File: src/rtl/ascii_dec_to_bcd_if.sv
// Bundles the character stream and the converter handshake for ascii_dec_to_bcd.
// Latency: none, wires only.
// Backpressure: rx_ready from the slave stalls the character stream.
interface ascii_dec_to_bcd_if #(
  parameter int BCD_DIGITS = 4
);
  localparam int CNT_W = $clog2(BCD_DIGITS + 1);

  logic [7:0]                  rx_data;
  logic                        rx_valid;
  logic                        rx_ready;
  logic                        conv_rdy;
  logic                        conv_done;
  logic                        start;
  logic [BCD_DIGITS-1:0][3:0]  bcd_out;
  logic [CNT_W-1:0]            digit_cnt;
  logic                        err_overflow;
  logic                        err_char;

  // Environment side: character source plus BCD converter.
  modport master (
    output rx_data, rx_valid, conv_rdy, conv_done,
    input  rx_ready, start, bcd_out, digit_cnt, err_overflow, err_char
  );

  // Assembler side.
  modport slave (
    input  rx_data, rx_valid, conv_rdy, conv_done,
    output rx_ready, start, bcd_out, digit_cnt, err_overflow, err_char
  );
endinterface

File: src/rtl/ascii_dec_to_bcd.sv
// Assembles ASCII decimal digits into packed BCD and launches the BCD converter on CR/LF.
// Latency: start pulses 2 cycles after the terminator when conv_rdy is already high.
// Backpressure: rx_ready drops from terminator acceptance until conv_done is consumed.
// Optional BACKSPACE_EN: 0x08/0x7F delete the last digit instead of flagging err_char.
module ascii_dec_to_bcd #(
  parameter int BCD_DIGITS = 4
) (
  input  logic             clk,
  input  logic             rst,
  ascii_dec_to_bcd_if.slave bus
);
  localparam int CNT_W = $clog2(BCD_DIGITS + 1);

  typedef enum logic [1:0] {
    COLLECT   = 2'd0,
    WAIT_RDY  = 2'd1,
    WAIT_DONE = 2'd2
  } state_t;

  state_t                     state_q, state_d;
  logic [BCD_DIGITS-1:0][3:0] bcd_q, bcd_d;
  logic [CNT_W-1:0]           cnt_q, cnt_d;
  logic                       ovf_q, ovf_d;
  logic                       start_q, start_d;
  logic                       err_ovf_q, err_ovf_d;
  logic                       err_chr_q, err_chr_d;

  logic accept;
  logic is_digit;
  logic is_term;
`ifdef BACKSPACE_EN
  logic is_bs;
`endif

  // Character classification; rx_ready depends on state only so upstream sees no comb path from rx_valid.
  assign bus.rx_ready = (state_q == COLLECT);
  assign accept       = bus.rx_valid && (state_q == COLLECT);
  assign is_digit     = (bus.rx_data >= 8'h30) && (bus.rx_data <= 8'h39);
  assign is_term      = (bus.rx_data == 8'h0D) || (bus.rx_data == 8'h0A);
`ifdef BACKSPACE_EN
  assign is_bs        = (bus.rx_data == 8'h08) || (bus.rx_data == 8'h7F);
`endif

  // Next-state and next-output logic; pulse outputs default low so each lasts one cycle.
  always_comb begin
    state_d   = state_q;
    bcd_d     = bcd_q;
    cnt_d     = cnt_q;
    ovf_d     = ovf_q;
    start_d   = 1'b0;
    err_ovf_d = 1'b0;
    err_chr_d = 1'b0;

    unique case (state_q)
      COLLECT: begin
        if (accept) begin
          if (is_digit) begin
            if (cnt_q < CNT_W'(BCD_DIGITS)) begin
              bcd_d = {bcd_q[BCD_DIGITS-2:0], bus.rx_data[3:0]};
              cnt_d = cnt_q + CNT_W'(1);
            end else begin
              // Excess digit dropped; the number is rejected at its terminator.
              ovf_d = 1'b1;
            end
          end else if (is_term) begin
            if (ovf_q) begin
              err_ovf_d = 1'b1;
              bcd_d     = '0;
              cnt_d     = '0;
              ovf_d     = 1'b0;
            end else if (cnt_q != '0) begin
              state_d = WAIT_RDY;
            end
            // Empty line (or second half of CR-LF) falls through silently.
`ifdef BACKSPACE_EN
          end else if (is_bs) begin
            if (ovf_q) begin
              // Undo only the overflow; the dropped digits are gone.
              ovf_d = 1'b0;
            end else if (cnt_q != '0) begin
              bcd_d = {4'h0, bcd_q[BCD_DIGITS-1:1]};
              cnt_d = cnt_q - CNT_W'(1);
            end
`endif
          end else begin
            err_chr_d = 1'b1;
            bcd_d     = '0;
            cnt_d     = '0;
            ovf_d     = 1'b0;
          end
        end
      end

      WAIT_RDY: begin
        // conv_done is deliberately ignored here; only the launched conversion may end the wait.
        if (bus.conv_rdy) begin
          start_d = 1'b1;
          state_d = WAIT_DONE;
        end
      end

      WAIT_DONE: begin
        // bcd_out stays frozen so the converter can sample it whenever start is high.
        if (bus.conv_done) begin
          bcd_d   = '0;
          cnt_d   = '0;
          ovf_d   = 1'b0;
          state_d = COLLECT;
        end
      end

      default: begin
        state_d = COLLECT;
        bcd_d   = '0;
        cnt_d   = '0;
        ovf_d   = 1'b0;
      end
    endcase
  end

  // State and output registers; synchronous reset overrides everything.
  always_ff @(posedge clk) begin
    if (rst) begin
      state_q   <= COLLECT;
      bcd_q     <= '0;
      cnt_q     <= '0;
      ovf_q     <= 1'b0;
      start_q   <= 1'b0;
      err_ovf_q <= 1'b0;
      err_chr_q <= 1'b0;
    end else begin
      state_q   <= state_d;
      bcd_q     <= bcd_d;
      cnt_q     <= cnt_d;
      ovf_q     <= ovf_d;
      start_q   <= start_d;
      err_ovf_q <= err_ovf_d;
      err_chr_q <= err_chr_d;
    end
  end

  assign bus.start        = start_q;
  assign bus.bcd_out      = bcd_q;
  assign bus.digit_cnt    = cnt_q;
  assign bus.err_overflow = err_ovf_q;
  assign bus.err_char     = err_chr_q;
endmodule

File: src/flat_wrapper.sv
// flat-port wrapper written by rule: the top's interface ports become plain ports
module ascii_dec_to_bcd_flat 
#(
  parameter int BCD_DIGITS = 4
)
  (clk, rst, bus_rx_data, bus_rx_valid, bus_conv_rdy, bus_conv_done, bus_rx_ready, bus_start, bus_bcd_out, bus_digit_cnt, bus_err_overflow, bus_err_char);
  ascii_dec_to_bcd_if #(.BCD_DIGITS(BCD_DIGITS)) bus_i ();
  input  logic clk;
  input  logic rst;
  input wire logic [$bits(bus_i.rx_data)-1:0] bus_rx_data;
  input wire logic [$bits(bus_i.rx_valid)-1:0] bus_rx_valid;
  input wire logic [$bits(bus_i.conv_rdy)-1:0] bus_conv_rdy;
  input wire logic [$bits(bus_i.conv_done)-1:0] bus_conv_done;
  output wire logic [$bits(bus_i.rx_ready)-1:0] bus_rx_ready;
  output wire logic [$bits(bus_i.start)-1:0] bus_start;
  output wire logic [$bits(bus_i.bcd_out)-1:0] bus_bcd_out;
  output wire logic [$bits(bus_i.digit_cnt)-1:0] bus_digit_cnt;
  output wire logic [$bits(bus_i.err_overflow)-1:0] bus_err_overflow;
  output wire logic [$bits(bus_i.err_char)-1:0] bus_err_char;
  assign bus_i.rx_data = bus_rx_data;
  assign bus_i.rx_valid = bus_rx_valid;
  assign bus_i.conv_rdy = bus_conv_rdy;
  assign bus_i.conv_done = bus_conv_done;
  assign bus_rx_ready = bus_i.rx_ready;
  assign bus_start = bus_i.start;
  assign bus_bcd_out = bus_i.bcd_out;
  assign bus_digit_cnt = bus_i.digit_cnt;
  assign bus_err_overflow = bus_i.err_overflow;
  assign bus_err_char = bus_i.err_char;
  ascii_dec_to_bcd #(.BCD_DIGITS(BCD_DIGITS)) u_core (.clk(clk), .rst(rst), .bus(bus_i));
endmodule
File: config.mk
export PLATFORM = asap7
export DESIGN_NAME = ascii_dec_to_bcd_flat
export DESIGN_NICKNAME = d
export VERILOG_FILES = /design/src/rtl/ascii_dec_to_bcd_if.sv /design/src/rtl/ascii_dec_to_bcd.sv /design/src/flat_wrapper.sv
export SDC_FILE = /design/constraint.sdc
export NUM_CORES = 1
export LEC_CHECK = 0
export BUFFER_PORTS_ARGS = -buffer_cell BUFx2_ASAP7_75t_R
export CORE_MARGIN = 2
export CORE_UTILIZATION = 56
export CORNER = TC
export CTS_CLUSTER_DIAMETER = 40
export DETAILED_ROUTE_END_ITERATION = 16
export PLACE_DENSITY = 0.94
export SLEW_MARGIN = 40
export SYNTH_ARGS = -nofsm -noshare
export SYNTH_HDL_FRONTEND = slang
export SYNTH_SLANG_ARGS = --single-unit
export TNS_END_PERCENT = 10
File: constraint.sdc
# times in ps, capacitances in fF
create_clock -name clk -period 520 [get_ports clk]
set_clock_uncertainty 15 [all_clocks]
set_input_delay 104 -clock clk [delete_from_list [all_inputs] [get_ports clk]]
set_output_delay 104 -clock clk [all_outputs]
set_load 5 [all_outputs]
* Word level (Yosys, flattened, before mapping) *
Index checks and enable logic that the tools add are counted.

storage, ports and cells
  register bits = 25
  bits of input ports = 13
  output and inout bits = 23
  logic and storage cells = 73

operators by class
  add/subtract/negate cells = 1
  $lt $le $gt $ge = 3
  equality and inequality tests = 14
  muxes and demuxes = 30
  bitwise operators = 4
  reductions and logical operators = 11

operators by type and width
  cell                                                                                 number
  16-bit two-way mux                                                                   6
  16-bit case mux with 3 select lines                                                  1
  3-bit two-way mux                                                                    6
  8-bit by 4-bit equality test with 1-bit output, second input constant                2
  2-bit two-way mux                                                                    7
  3-bit case mux with 3 select lines                                                   1
  8-bit by 6-bit greater-or-equal comparator with 1-bit output, second input constant  1
  8-bit by 6-bit <= comparator with 1-bit output, second input constant                1
  2-bit != test, second input constant                                                 4
  1-bit two-way mux                                                                    7
  7-bit AND reduction                                                                  1
  2-bit by 1-bit != test with 1-bit output, second input constant                      3
  3-bit != test, second input constant                                                 2
  2-bit case mux with 3 select lines                                                   1
  5-bit AND reduction                                                                  1
  5-bit OR reduction                                                                   1
  4-bit by 2-bit != test with 1-bit output, second input constant                      1
  1-bit inverter                                                                       4
  4-bit AND reduction                                                                  1
  4-bit OR reduction                                                                   1
  3-bit by 1-bit adder with 3-bit output, second input constant                        1
  3-bit < comparator, second input constant                                            1
  1-bit case mux with 3 select lines                                                   1
  3-bit nonzero test                                                                   1
  6 further kinds                                                                      7

* Longest topological paths before layout *
Gate-level depths: netlist of run 1.

  depth in word-level cells = 7
  gate-level depth with buffers = 7
  mapped depth without buffers = 6

* Worst setup path before layout of run 1 *
Ideal clock, no wire load.

  path type = in2reg
  start point = in bus_rx_data[7]
  end point = reg u_core.cnt_q[2] (netlist: u_core.bus.digit_cnt[2])
  setup time = 20.5 ps
  arrival = 270.6 ps
  required time = 484.5 ps
  slack = 213.9 ps
  stages = 6
  path buffers = 1
  path through = OR4x1 > INVx1 > OA211x2 > AO221x2 > BUFx6f > AO32x1

on the way
  word-level cells in the longest chain between the ends = 6
  elaborated cells on any way between the ends = 13
  classes of those cells = order compare (2); eq/ne (4); mux (4); reduce/logical (3)

ends and longest elaborated chain
  item                                                                                                                  RTL line                 text
  start: declaration                                                                                                    flat_wrapper.sv:10       input wire logic [$bits(bus_i.rx_data)-1:0] bus_rx_data;
  parallel branches: the longest is 6 deep, another holds 8-bit by 6-bit greater-or-equal comparator with 1-bit output  -
  end signal: assignment                                                                                                ascii_dec_to_bcd.sv:134  cnt_q <= cnt_d;
  end: declaration                                                                                                      ascii_dec_to_bcd.sv:22   logic [CNT_W-1:0] cnt_q, cnt_d;

Several ways; the timed one is not identified. The select of a mux whose other input is x is not followed.
A chain may end at the register's enable or synchronous reset.

* Final worst setup path of run 1 *
  start point = reg u_core.state_q[1]
  end point = out bus_rx_ready

on the way
  word-level cells in the longest chain between the ends = 1

ends and longest elaborated chain
  item                      RTL line                 text
  start: declaration        ascii_dec_to_bcd.sv:20   state_t state_q, state_d;
  start signal: assignment  ascii_dec_to_bcd.sv:132  state_q <= state_d;
  2-bit logical NOT         ascii_dec_to_bcd.sv:36   assign bus.rx_ready = (state_q == COLLECT);
  end: declaration          flat_wrapper.sv:14       output wire logic [$bits(bus_i.rx_ready)-1:0] bus_rx_ready;

Every way passes these cells.

==> metrics.md, run 1 <==
| Metric | Value |
|---|---|
| # Max-Cap Violations | `0` |
| Post-CTS sizing | `0` |
| Syn Nets | `146` |
| GP Congestion | `0.5211` |
| Worst min-delay path category | `input pin to flop` |
| First-pass GRT wire length | `552 µm` |
| Max Freq | `2983 MHz` |
| Drt pass-1 iters | `3` |
| Pre-CTS WS | `179.1 ps` |
| Lkg Pwr | `18.90 nW` |
| Worst path cell trace | `NAND2x2 > INVx5 > BUFx2` |
| Clock root buffer | `BUFx2` |
| Setup crit end kind | `output port` |
| Worst R2R Start | `u_core.state_q[1]` |
| Commonest cells post-synth | `INVx1 (33), DFFHQNx1 (25), AO32x1 (17)` |
| Status | `finished, final reports clean` |
| Die area | `90.38 µm²` |
| Synthesized area per cell | `0.1277 µm²` |
| Post-synthesis xor/xnor area fraction | `0` |
| Min-Delay Endpoint | `u_core.bus.start` |
| Worst R2R End | `u_core.bus.bcd_out[9]` |
| Ys async rst share | `0` |
| Compound-Gate Fraction of Synth Area | `0.2249` |
| WP buf/inv | `2` |
| Reg clk slew, reported paths | `approximately 43 ps` |
| Layout area overhead | `21.11%` |
| M4 WL | `38 µm` |
| Sink Count | `25` |
| Die H | `9.507 µm` |
| Port bufs | `35` |
| Vias | `roughly 1.3k` |
| Max stage delay on crit path | `90 ps` |
| Syn Inst Count | `133` |
| Synthesized area | `16.99 µm²` |
| Pins over their slew limit | `0` |
| R2R Setup Slk | `about 230 ps` |
| Seq/Total Area, Yosys | `0.4292` |
| Worst rel slew slack | `0.5928` |
| Grt ovf | `0` |
| TritonCTS buffer count | `3` |
| Adder-cell share of the synthesized area | `0` |
| CTS tree | `built` |
| DRC viols | `0` |
| Hold path cells | `2` |
| WP data arrival | `about 220 ps` |
| Die span in x | `roughly 9.5 µm` |
| Delay-heaviest family, CP | `flip-flops` |
| CP Launch Type | `flop` |
| H-tree lvl count | `1` |
| Main area contributors after synthesis | `DFFHQNx1 (43%), AO32x1 (12%), INVx1 (8.5%)` |
| GRT Resource Usage Total | `0.04636` |
| Starting DRT DRC Count | `28` |
| M3 Wirelength | `around 170 µm` |
| # rows | `19` |
| Synth Flop Type | `DFFHQNx1` |
| Clock Latency Late Sink | `between 50 and 60 ps` |
| Slew of the pin with the lowest slew margin | `130.3 ps` |
| CP Max Fanout | `9` |
| Floorplan core area | `27.98 µm²` |
| Nets@finish | `around 180` |
| Starting Density | `0.6071` |
| Peak VDD IR | `around 4200 µV` |
| Seq cells post-synth | `25` |
| Post-synth cell types | `25` |
| Hold Buf Count CTS | `0` |
| Final worst-path cycle share | `0.6447` |
| Yosys warns | `1` |
| # IOs | `36` |
| Largest net degree at the start of global routing | `24` |
| Final hold slack | `roughly 51 ps` |
| Area share of the largest cell type after synthesis | `0.4292` |
| P per Cell Area | `around 5200 mW/mm²` |
| Routed wire length | `339 µm` |
| Clock buffer depth | `2` |
| WL M2 | `between 100 and 150 µm` |
| # diodes | `0` |
| Simple-Gate Fraction of Synth Area | `0.2120` |
| Setup WS post-layout | `184.8 ps` |
| Cells on worst reg2reg path | `5` |
| Setup-failing EPs final | `0` |
| Combinational family with the most area after synthesis | `compound AO/OA/AOI/OAI gates` |
| Via-to-Cell Ratio | `6.448` |
| Critical Path Slowest Stage Cell | `DFFHQNx1` |
| HPWL Detailed | `roughly 270 µm` |
| Vias in the first global route | `1227` |
| HP Start | `bus_conv_rdy` |
| Top-count cell post-synth | `INVx1` |
| Drt wl/cell | `1.670 µm` |
| Crit Path Category | `flop to output port` |
| Setup_tns | `0 ps` |
| Fin crit period | `335.2 ps` |
| Unrepaired setup endpoints after global routing | `false` |
| Worst EP required | `401 ps` |
| Largest area contributor in the netlist | `DFFHQNx1` |
| Share of cells above drive strength 1 | `0.3333` |
| Fin. Hold Viols | `0` |
| Postcts setup bufs | `0` |
| Routed Antenna Nets | `0` |
## logic make-up (layout without fill, tap and decap cells)
kind of cell	after synthesis	in the layout
and+or+nand+nor	34	34
DFF	25	25
buffers and inverters	41	73
AOI/OAI and AO/OA	33	33
## layout by cell type (no fill, tap or decap), types with 2 or more instances in the layout
| cell type | count |
|---|---|
| AND5x2 | 2 |
| INVx1 | 33 |
| OAI21x1 | 2 |
| DFFHQNx1 | 25 |
| OA21x2 | 4 |
| AND2x2 | 2 |
| OA211x2 | 3 |
| AO32x1 | 17 |
| NOR2x1 | 12 |
| BUFx2 | 38 |
| OR3x1 | 2 |
| AND3x1 | 9 |
| AO21x1 | 4 |
## report_power, final
part	switching, W	total (W)	leakage [nW]	internal, W
combinational	0.00000478	0.00000759	12.5	0.00000279
sequential	0.000000117	0.0000566	5.47	0.0000565
clock	0.0000180	0.0000430	0.921	0.0000250
## how the worst max path moves through the flow
stage,to,cells past startpoint,startpoint,slack [ps]
after global placement,u_core.bus.digit_cnt[1],6,bus_rx_data[2],182
after detailed placement,u_core.bus.digit_cnt[1],6,bus_rx_data[2],179
after CTS,bus_rx_ready,3,u_core.state_q[1],185
after global routing,bus_rx_ready,3,u_core.state_q[1],176
final,bus_rx_ready,3,u_core.state_q[1],185
after floorplan,u_core.bus.digit_cnt[2],6,bus_rx_data[7],214
## stage by stage
| step | total power [W] | util | instances | area [µm²] |
|---|---|---|---|---|
| floorplan | 0.00006430 | - | 133 | 16.99 |
| global placement | 0.00006676 | 0.7118 | 199 | 19.92 |
| detailed placement | 0.00006686 | 0.7118 | 199 | 19.92 |
| CTS | 0.0001072 | 0.7353 | 203 | 20.57 |
| global route | 0.0001096 | 0.7353 | 203 | 20.57 |
| finish | 0.0001072 | 0.7353 | 203 | 20.57 |
## cell type report
| class | count | area [µm²] |
|---|---|---|
| Clock buffer | 4 | 0.6561 |
| Fill cell | 131 | 7.407 |
| Inverter | 34 | 1.545 |
| Multi-Input combinational cell | 67 | 7.421 |
| Sequential cell | 25 | 7.290 |
| Tap cell | 38 | 1.108 |
| Timing Repair Buffer | 35 | 2.552 |
## registers in the layout (all words and copies together) (netlist names)
register / count
u_core.bus.digit_cnt: 3
u_core.state_q: 2
u_core.bus.bcd_out: 16
u_core.bus.err_overflow: 1
u_core.ovf_q: 1
u_core.bus.err_char: 1
u_core.bus.start: 1
## per-layer routing
metal,vias up,share of wire,track usage
M3,89,0.49,0.09153
M1,521,-,-
M2,671,0.34,0.09145
M5,0,0.053,0.01834
M7,-,0,0
M6,0,0,0
M4,28,0.11,0.02536
No activity file was read; power rests on OpenSTA's default activity.
==> run 2: changes to the inputs <==
CORE_UTILIZATION = 52   (was 56)
PLACE_DENSITY = 0.89   (was 0.94)
clock period = 310 ps   (was 520 ps; I/O delays follow)
==> metrics.md, run 2 (synthesized netlist as in run 1, its figures left out) <==
| Metric | Value |
|---|---|
| CP Max Fanout | `18 (+9)` |
| R2R Setup Slk | `45 ps (-183 ps)` |
| CP Launch Type | `flop` |
| Layout area overhead | `23.35%` |
| Setup_tns | `0 ps (unchanged)` |
| Routed Antenna Nets | `0 (unchanged)` |
| Setup crit end kind | `flop` |
| # IOs | `36 (unchanged)` |
| DRC viols | `0 (unchanged)` |
| Hold Buf Count CTS | `0 (unchanged)` |
| Peak VDD IR | `8218 µV (+95%)` |
| Fillers | `150 (+15%)` |
| Clock Latency Late Sink | `51 ps (about the same)` |
| CTS tree | `built` |
| Sink Count | `25 (unchanged)` |
| Commonest non-fill, non-tap cell in the layout | `BUFx2` |
| Cells on worst reg2reg path | `5 (unchanged)` |
| Unrepaired setup endpoints after global routing | `false` |
| Grt ovf | `0 (unchanged)` |
| # diodes | `0 (unchanged)` |
| Postcts setup bufs | `0 (unchanged)` |
| Worst EP required | `348 ps (-53 ps)` |
| Max reg flops | `16 (unchanged)` |
| Drt wl/cell | `1.615 µm (-3.3%)` |
| Final worst-path cycle share | `0.8547` |
| GRT Resource Usage Total | `0.04428 (-0.002079)` |
| TritonCTS buffer count | `3 (unchanged)` |
| Die H | `9.715 µm (+2.2%)` |
| Nets@finish | `182 (+1.7%)` |
| H-tree lvl count | `1 (unchanged)` |
| Share of cells above drive strength 1 | `0.3452 (+0.01190)` |
| Max Freq | `3774 MHz` |
| Lkg Pwr | `19.70 nW (+4.3%)` |
| Port bufs | `35 (unchanged)` |
| Worst rel slew slack | `0.5985 (+0.005761)` |
| Crit Path Category | `flop to flop` |
| Die span in x | `9.715 µm (+2.2%)` |
| Clock root buffer | `BUFx2` |
| Fin crit period | `265.0 ps` |
| GP Congestion | `0.5347 (+2.6%)` |
| # Max-Cap Violations | `0 (unchanged)` |
| Final hold slack | `8.049 ps (-42.48 ps)` |
| Largest net degree at the start of global routing | `24 (unchanged)` |
| First-pass GRT wire length | `566 µm (+2.5%)` |
| Most frequent cells in the layout | `BUFx2 (38), INVx1 (33), DFFHQNx1 (25)` |
| Starting Density | `0.5601 (-0.04698)` |
| Status | `finished, final reports clean` |
| Fin. Hold Viols | `0 (unchanged)` |
| Clock buffer depth | `2 (unchanged)` |
| Pins over their slew limit | `0 (unchanged)` |
| WP data arrival | `303 ps (+87 ps)` |
| Starting DRT DRC Count | `29 (+3.6%)` |
| # rows | `20 (+1)` |
| Floorplan core area | `30.33 µm² (+8.4%)` |
| Vias | `1297 (-0.92%)` |
| Routed wire length | `336 µm (-0.88%)` |
| Slew of the pin with the lowest slew margin | `128.5 ps (-1.844 ps)` |
| Hold path cells | `2 (unchanged)` |
| Setup-failing EPs final | `0 (unchanged)` |
| HPWL Detailed | `278 µm (+4.4%)` |
| Drt pass-1 iters | `2 (-1)` |
| Post-CTS sizing | `0 (unchanged)` |
| Reg clk slew, reported paths | `44 ps (about the same)` |
| Worst min-delay path category | `input pin to flop` |
| Vias in the first global route | `1214 (-1.1%)` |
| Via-to-Cell Ratio | `6.236 (-3.3%)` |
| Die area | `94.38 µm² (+4.4%)` |
| P per Cell Area | `8594 mW/mm² (+65%)` |
run 2: cell types whose count changed in the layout (fill, tap and decap cells not counted), sizes merged:
cell / previous run / this run
BUF: 39 / 42
run 2: final timing paths:
kind | start | end
max | u_core.state_q[1] | u_core.bus.bcd_out[1]
min | bus_conv_rdy | u_core.bus.start
max reg2reg | u_core.state_q[1] | u_core.bus.bcd_out[1]
min reg2reg | u_core.bus.bcd_out[12] | u_core.bus.bcd_out[12]
run 2: cell type report:
| cell class | instances | area (µm²) | share of cell area |
|---|---|---|---|
| inverter | 34 | 1.545 | 0.07376 |
| sequential | 25 | 7.290 | 0.3479 |
| tap | 40 | 1.166 | 0.05567 |
| timing repair buffer | 38 | 2.872 | 0.1371 |
| multi-input combinational | 67 | 7.421 | 0.3542 |
| clock buffer | 4 | 0.6561 | 0.03132 |
run 2: critical path, cell delays in order (launching register included):
cell and delay, ps:
DFFHQNx1 70, BUFx3 33, AO21x1 24, OA21x2 22
AO221x2 57, AO32x1 42
run 2: power by group:
group	switching [W]	total [W]	internal, W
clock network	0.0000303	0.0000722	0.0000420
registers	0.000000198	0.0000950	0.0000948
logic	0.00000801	0.0000128	0.00000479
total	0.0000385	0.000180	0.000142
run 2: per-layer routing:
| metal | track usage | vias to the layer above | routed length [µm] |
|---|---|---|---|
| M7 | 0 | - | 0 |
| M6 | 0 | 0 | 0 |
| M5 | 0.01853 | 0 | 15 |
| M4 | 0.02455 | 23 | 38 |
| M3 | 0.08521 | 91 | 164 |
| M2 | 0.08802 | 656 | 117 |
| M1 | - | 527 | - |
run 2: metrics by stage:
step	setup slack (ps)	power, W	utilization	cells	cell area (µm²)
after CTS	44.97	0.0001802	0.6909	208	20.95
after detailed placement	21.11	0.0001123	0.6692	204	20.30
after global routing	36.14	0.0001842	0.6909	208	20.95
after floorplan	44.96	0.0001079	-	133	16.99
final	45.04	0.0001801	0.6909	208	20.95
after global placement	24.94	0.0001121	0.6692	204	20.30
==> run 3: changes to the inputs <==
CORE_MARGIN = not set   (was 2)
==> metrics.md, run 3 (synthesized netlist as in run 1, its figures left out) <==
| Metric | Value |
|---|---|
| Status | `finished, final reports clean` |
| H-tree lvl count | `1 (unchanged)` |
| Layout area overhead | `22.49%` |
| Die span in x | `7.715 µm (-21%)` |
| Sw Share | `0.2164 (+0.002521)` |
| Pre-CTS WS | `9.048 ps (-12.07 ps)` |
| Max reg flops | `16 (unchanged)` |
| Post-CTS sizing | `0 (unchanged)` |
| Placed insts | `203 (-0.49%)` |
| Pins over their slew limit | `0 (unchanged)` |
| Clock root buffer | `BUFx2` |
| Vias | `1297 (unchanged)` |
| Switching pwr | `0.00003905 W (+1.4%)` |
| Critical Path Slowest Stage Cell | `DFFHQNx1` |
| # diodes | `0 (unchanged)` |
| GRT Resource Usage Total | `0.06980 (+0.02551)` |
| Crit Path Category | `flop to output port` |
| Vias in the first global route | `1252 (+3.1%)` |
| Sink Count | `25 (unchanged)` |
| Grt peak-use layer | `M3` |
| M4 usage | `0.02803 (+0.003478)` |
| Slew of the pin with the lowest slew margin | `133.2 ps (+4.732 ps)` |
| Starting Density | `0.5548 (-0.005342)` |
| Final worst-path cycle share | `0.8665 (+0.01176)` |
| Clock Power Share | `0.403 (+0.002)` |
| Logic gate share of total power | `0.071 (about the same)` |
| Die area | `59.52 µm² (-37%)` |
| Most frequent cells in the layout | `BUFx2 (38), INVx1 (33), DFFHQNx1 (25)` |
| CP Launch Type | `flop` |
| Worst min-delay path category | `input pin to flop` |
| P per Cell Area | `8675 mW/mm² (+0.95%)` |
| M3 Usage GRT | `0.1390 (+0.05376)` |
| Clock Latency Late Sink | `52 ps (about the same)` |
| DRC viols | `0 (unchanged)` |
| Delay-heaviest family, CP | `flip-flops` |
| # rows | `20 (unchanged)` |
| Post-DP Area | `20.15 µm² (-0.72%)` |
| Clock buffer depth | `2 (unchanged)` |
| Port bufs | `35 (unchanged)` |
| Routed wire length | `326 µm (-3.0%)` |
| Max Freq | `3723 MHz (-1.4%)` |
| Postcts setup bufs | `0 (unchanged)` |
| Largest net degree at the start of global routing | `24 (unchanged)` |
| M3 Wirelength | `160 µm (-2.4%)` |
| Core Util, Final | `0.6795 (-0.01134)` |
| Commonest non-fill, non-tap cell in the layout | `BUFx2` |
| Routed Antenna Nets | `0 (unchanged)` |
| Share of cells above drive strength 1 | `0.3413 (-0.003921)` |
| Int Pwr | `0.0001414 W (about the same)` |
| M4 WL | `28 µm (-26%)` |
| Grt ovf | `0 (unchanged)` |
| GP Congestion | `0.4926 (-7.9%)` |
| Final instance area | `20.81 µm² (-0.70%)` |
| Drt pass-1 iters | `3 (+1)` |
| WL M2 | `115 µm (-1.7%)` |
| Reg clk slew, reported paths | `43 ps (about the same)` |
| Sequential power share | `0.526 (-0.002)` |
| CTS tree | `built` |
| Nets@finish | `181 (-0.55%)` |
| Worst path cell trace | `NAND2x2 > INVx5 > BUFx2` |
| Via-to-Cell Ratio | `6.266 (+0.48%)` |
| Fin. Hold Viols | `0 (unchanged)` |
| Setup_tns | `0 ps (unchanged)` |
| Final Instance Count excl. Fillers | `207 (-0.48%)` |
| Setup-failing EPs final | `0 (unchanged)` |
| Worst rel slew slack | `0.5838 (-0.01479)` |
| Fin crit period | `268.6 ps (+3.646 ps)` |
| First-pass GRT wire length | `536 µm (-5.3%)` |
| Hold Buf Count CTS | `0 (unchanged)` |
| Setup crit end kind | `output port` |
| # Max-Cap Violations | `0 (unchanged)` |
| Peak VDD IR | `7757 µV (-5.6%)` |
| Setup WS post-layout | `41.39 ps (-3.647 ps)` |
| WP data arrival | `192 ps (-112 ps)` |
| TritonCTS buffer count | `3 (unchanged)` |
| Floorplan core area | `30.62 µm² (+0.96%)` |
| # IOs | `36 (unchanged)` |
| Starting DRT DRC Count | `55 (+90%)` |
| CP Max Fanout | `4 (-14)` |
| R2R Setup Slk | `46 ps (about the same)` |
| Grt M2 use | `0.1389 (+0.05083)` |
| HPWL Detailed | `240.7 µm (-13%)` |
| Worst EP required | `233 ps (-115 ps)` |
| Drt wl/cell | `1.575 µm (-2.5%)` |
| Unrepaired setup endpoints after global routing | `false` |
| Lkg Pwr | `19.31 nW (-2.0%)` |
| Max stage delay on crit path | `72 ps (about the same)` |
| WP buf/inv | `2 (+1)` |
| Die H | `7.715 µm (-21%)` |
==> run 3: metal layers <==
layer  up-vias  part of all wire
M1         525                 -
M2         676              0.35
M3          71              0.49
M4          25             0.086
M5           0             0.067
M6           0                 0
M7           -                 0
==> run 3: worst register-to-register path: cells and delay by family (launching register included) <==
family                 cells  stage delay, ps
flip-flops                 1              72
buffers and inverters      1              33
AO/OA/AOI/OAI              4             148
==> run 3: final cells by class <==
cell class / instances / area, µm²
tap: 40 / 1.166
multi-input combinational: 67 / 7.421
clock buffer: 4 / 0.6561
timing repair buffer: 37 / 2.726
inverter: 34 / 1.545
fill: 158 / 9.812
sequential: 25 / 7.290
==> run 3: path summary, 6_finish.rpt <==
| check | start | endpoint | cells after the start |
|---|---|---|---|
| worst min register to register | u_core.bus.bcd_out[14] | u_core.bus.bcd_out[14] | 2 |
| worst max register to register | u_core.state_q[0] | u_core.bus.bcd_out[8] | 5 |
| worst max-delay path | u_core.state_q[0] | bus_rx_ready | 3 |
| worst min-delay path | bus_conv_rdy | u_core.bus.start | 2 |
==> run 3: metrics by stage <==
step	power, W	hold WS, ps
after floorplan	0.0001079	50.56
after global placement	0.0001120	51.89
after detailed placement	0.0001122	52.58
after CTS	0.0001807	7.816
after global routing	0.0001845	5.552
final	0.0001805	8.280
==> run 3: power groups by stage <==
stage | sequential [W] | clock [W] | combinational, W
floorplan | 0.0000995 | 0 | 0.00000840
global placement | 0.0000995 | 0 | 0.0000125
detailed placement | 0.0000995 | 0 | 0.0000128
CTS | 0.0000950 | 0.0000729 | 0.0000128
global route | 0.0000950 | 0.0000762 | 0.0000133
finish | 0.0000950 | 0.0000727 | 0.0000129
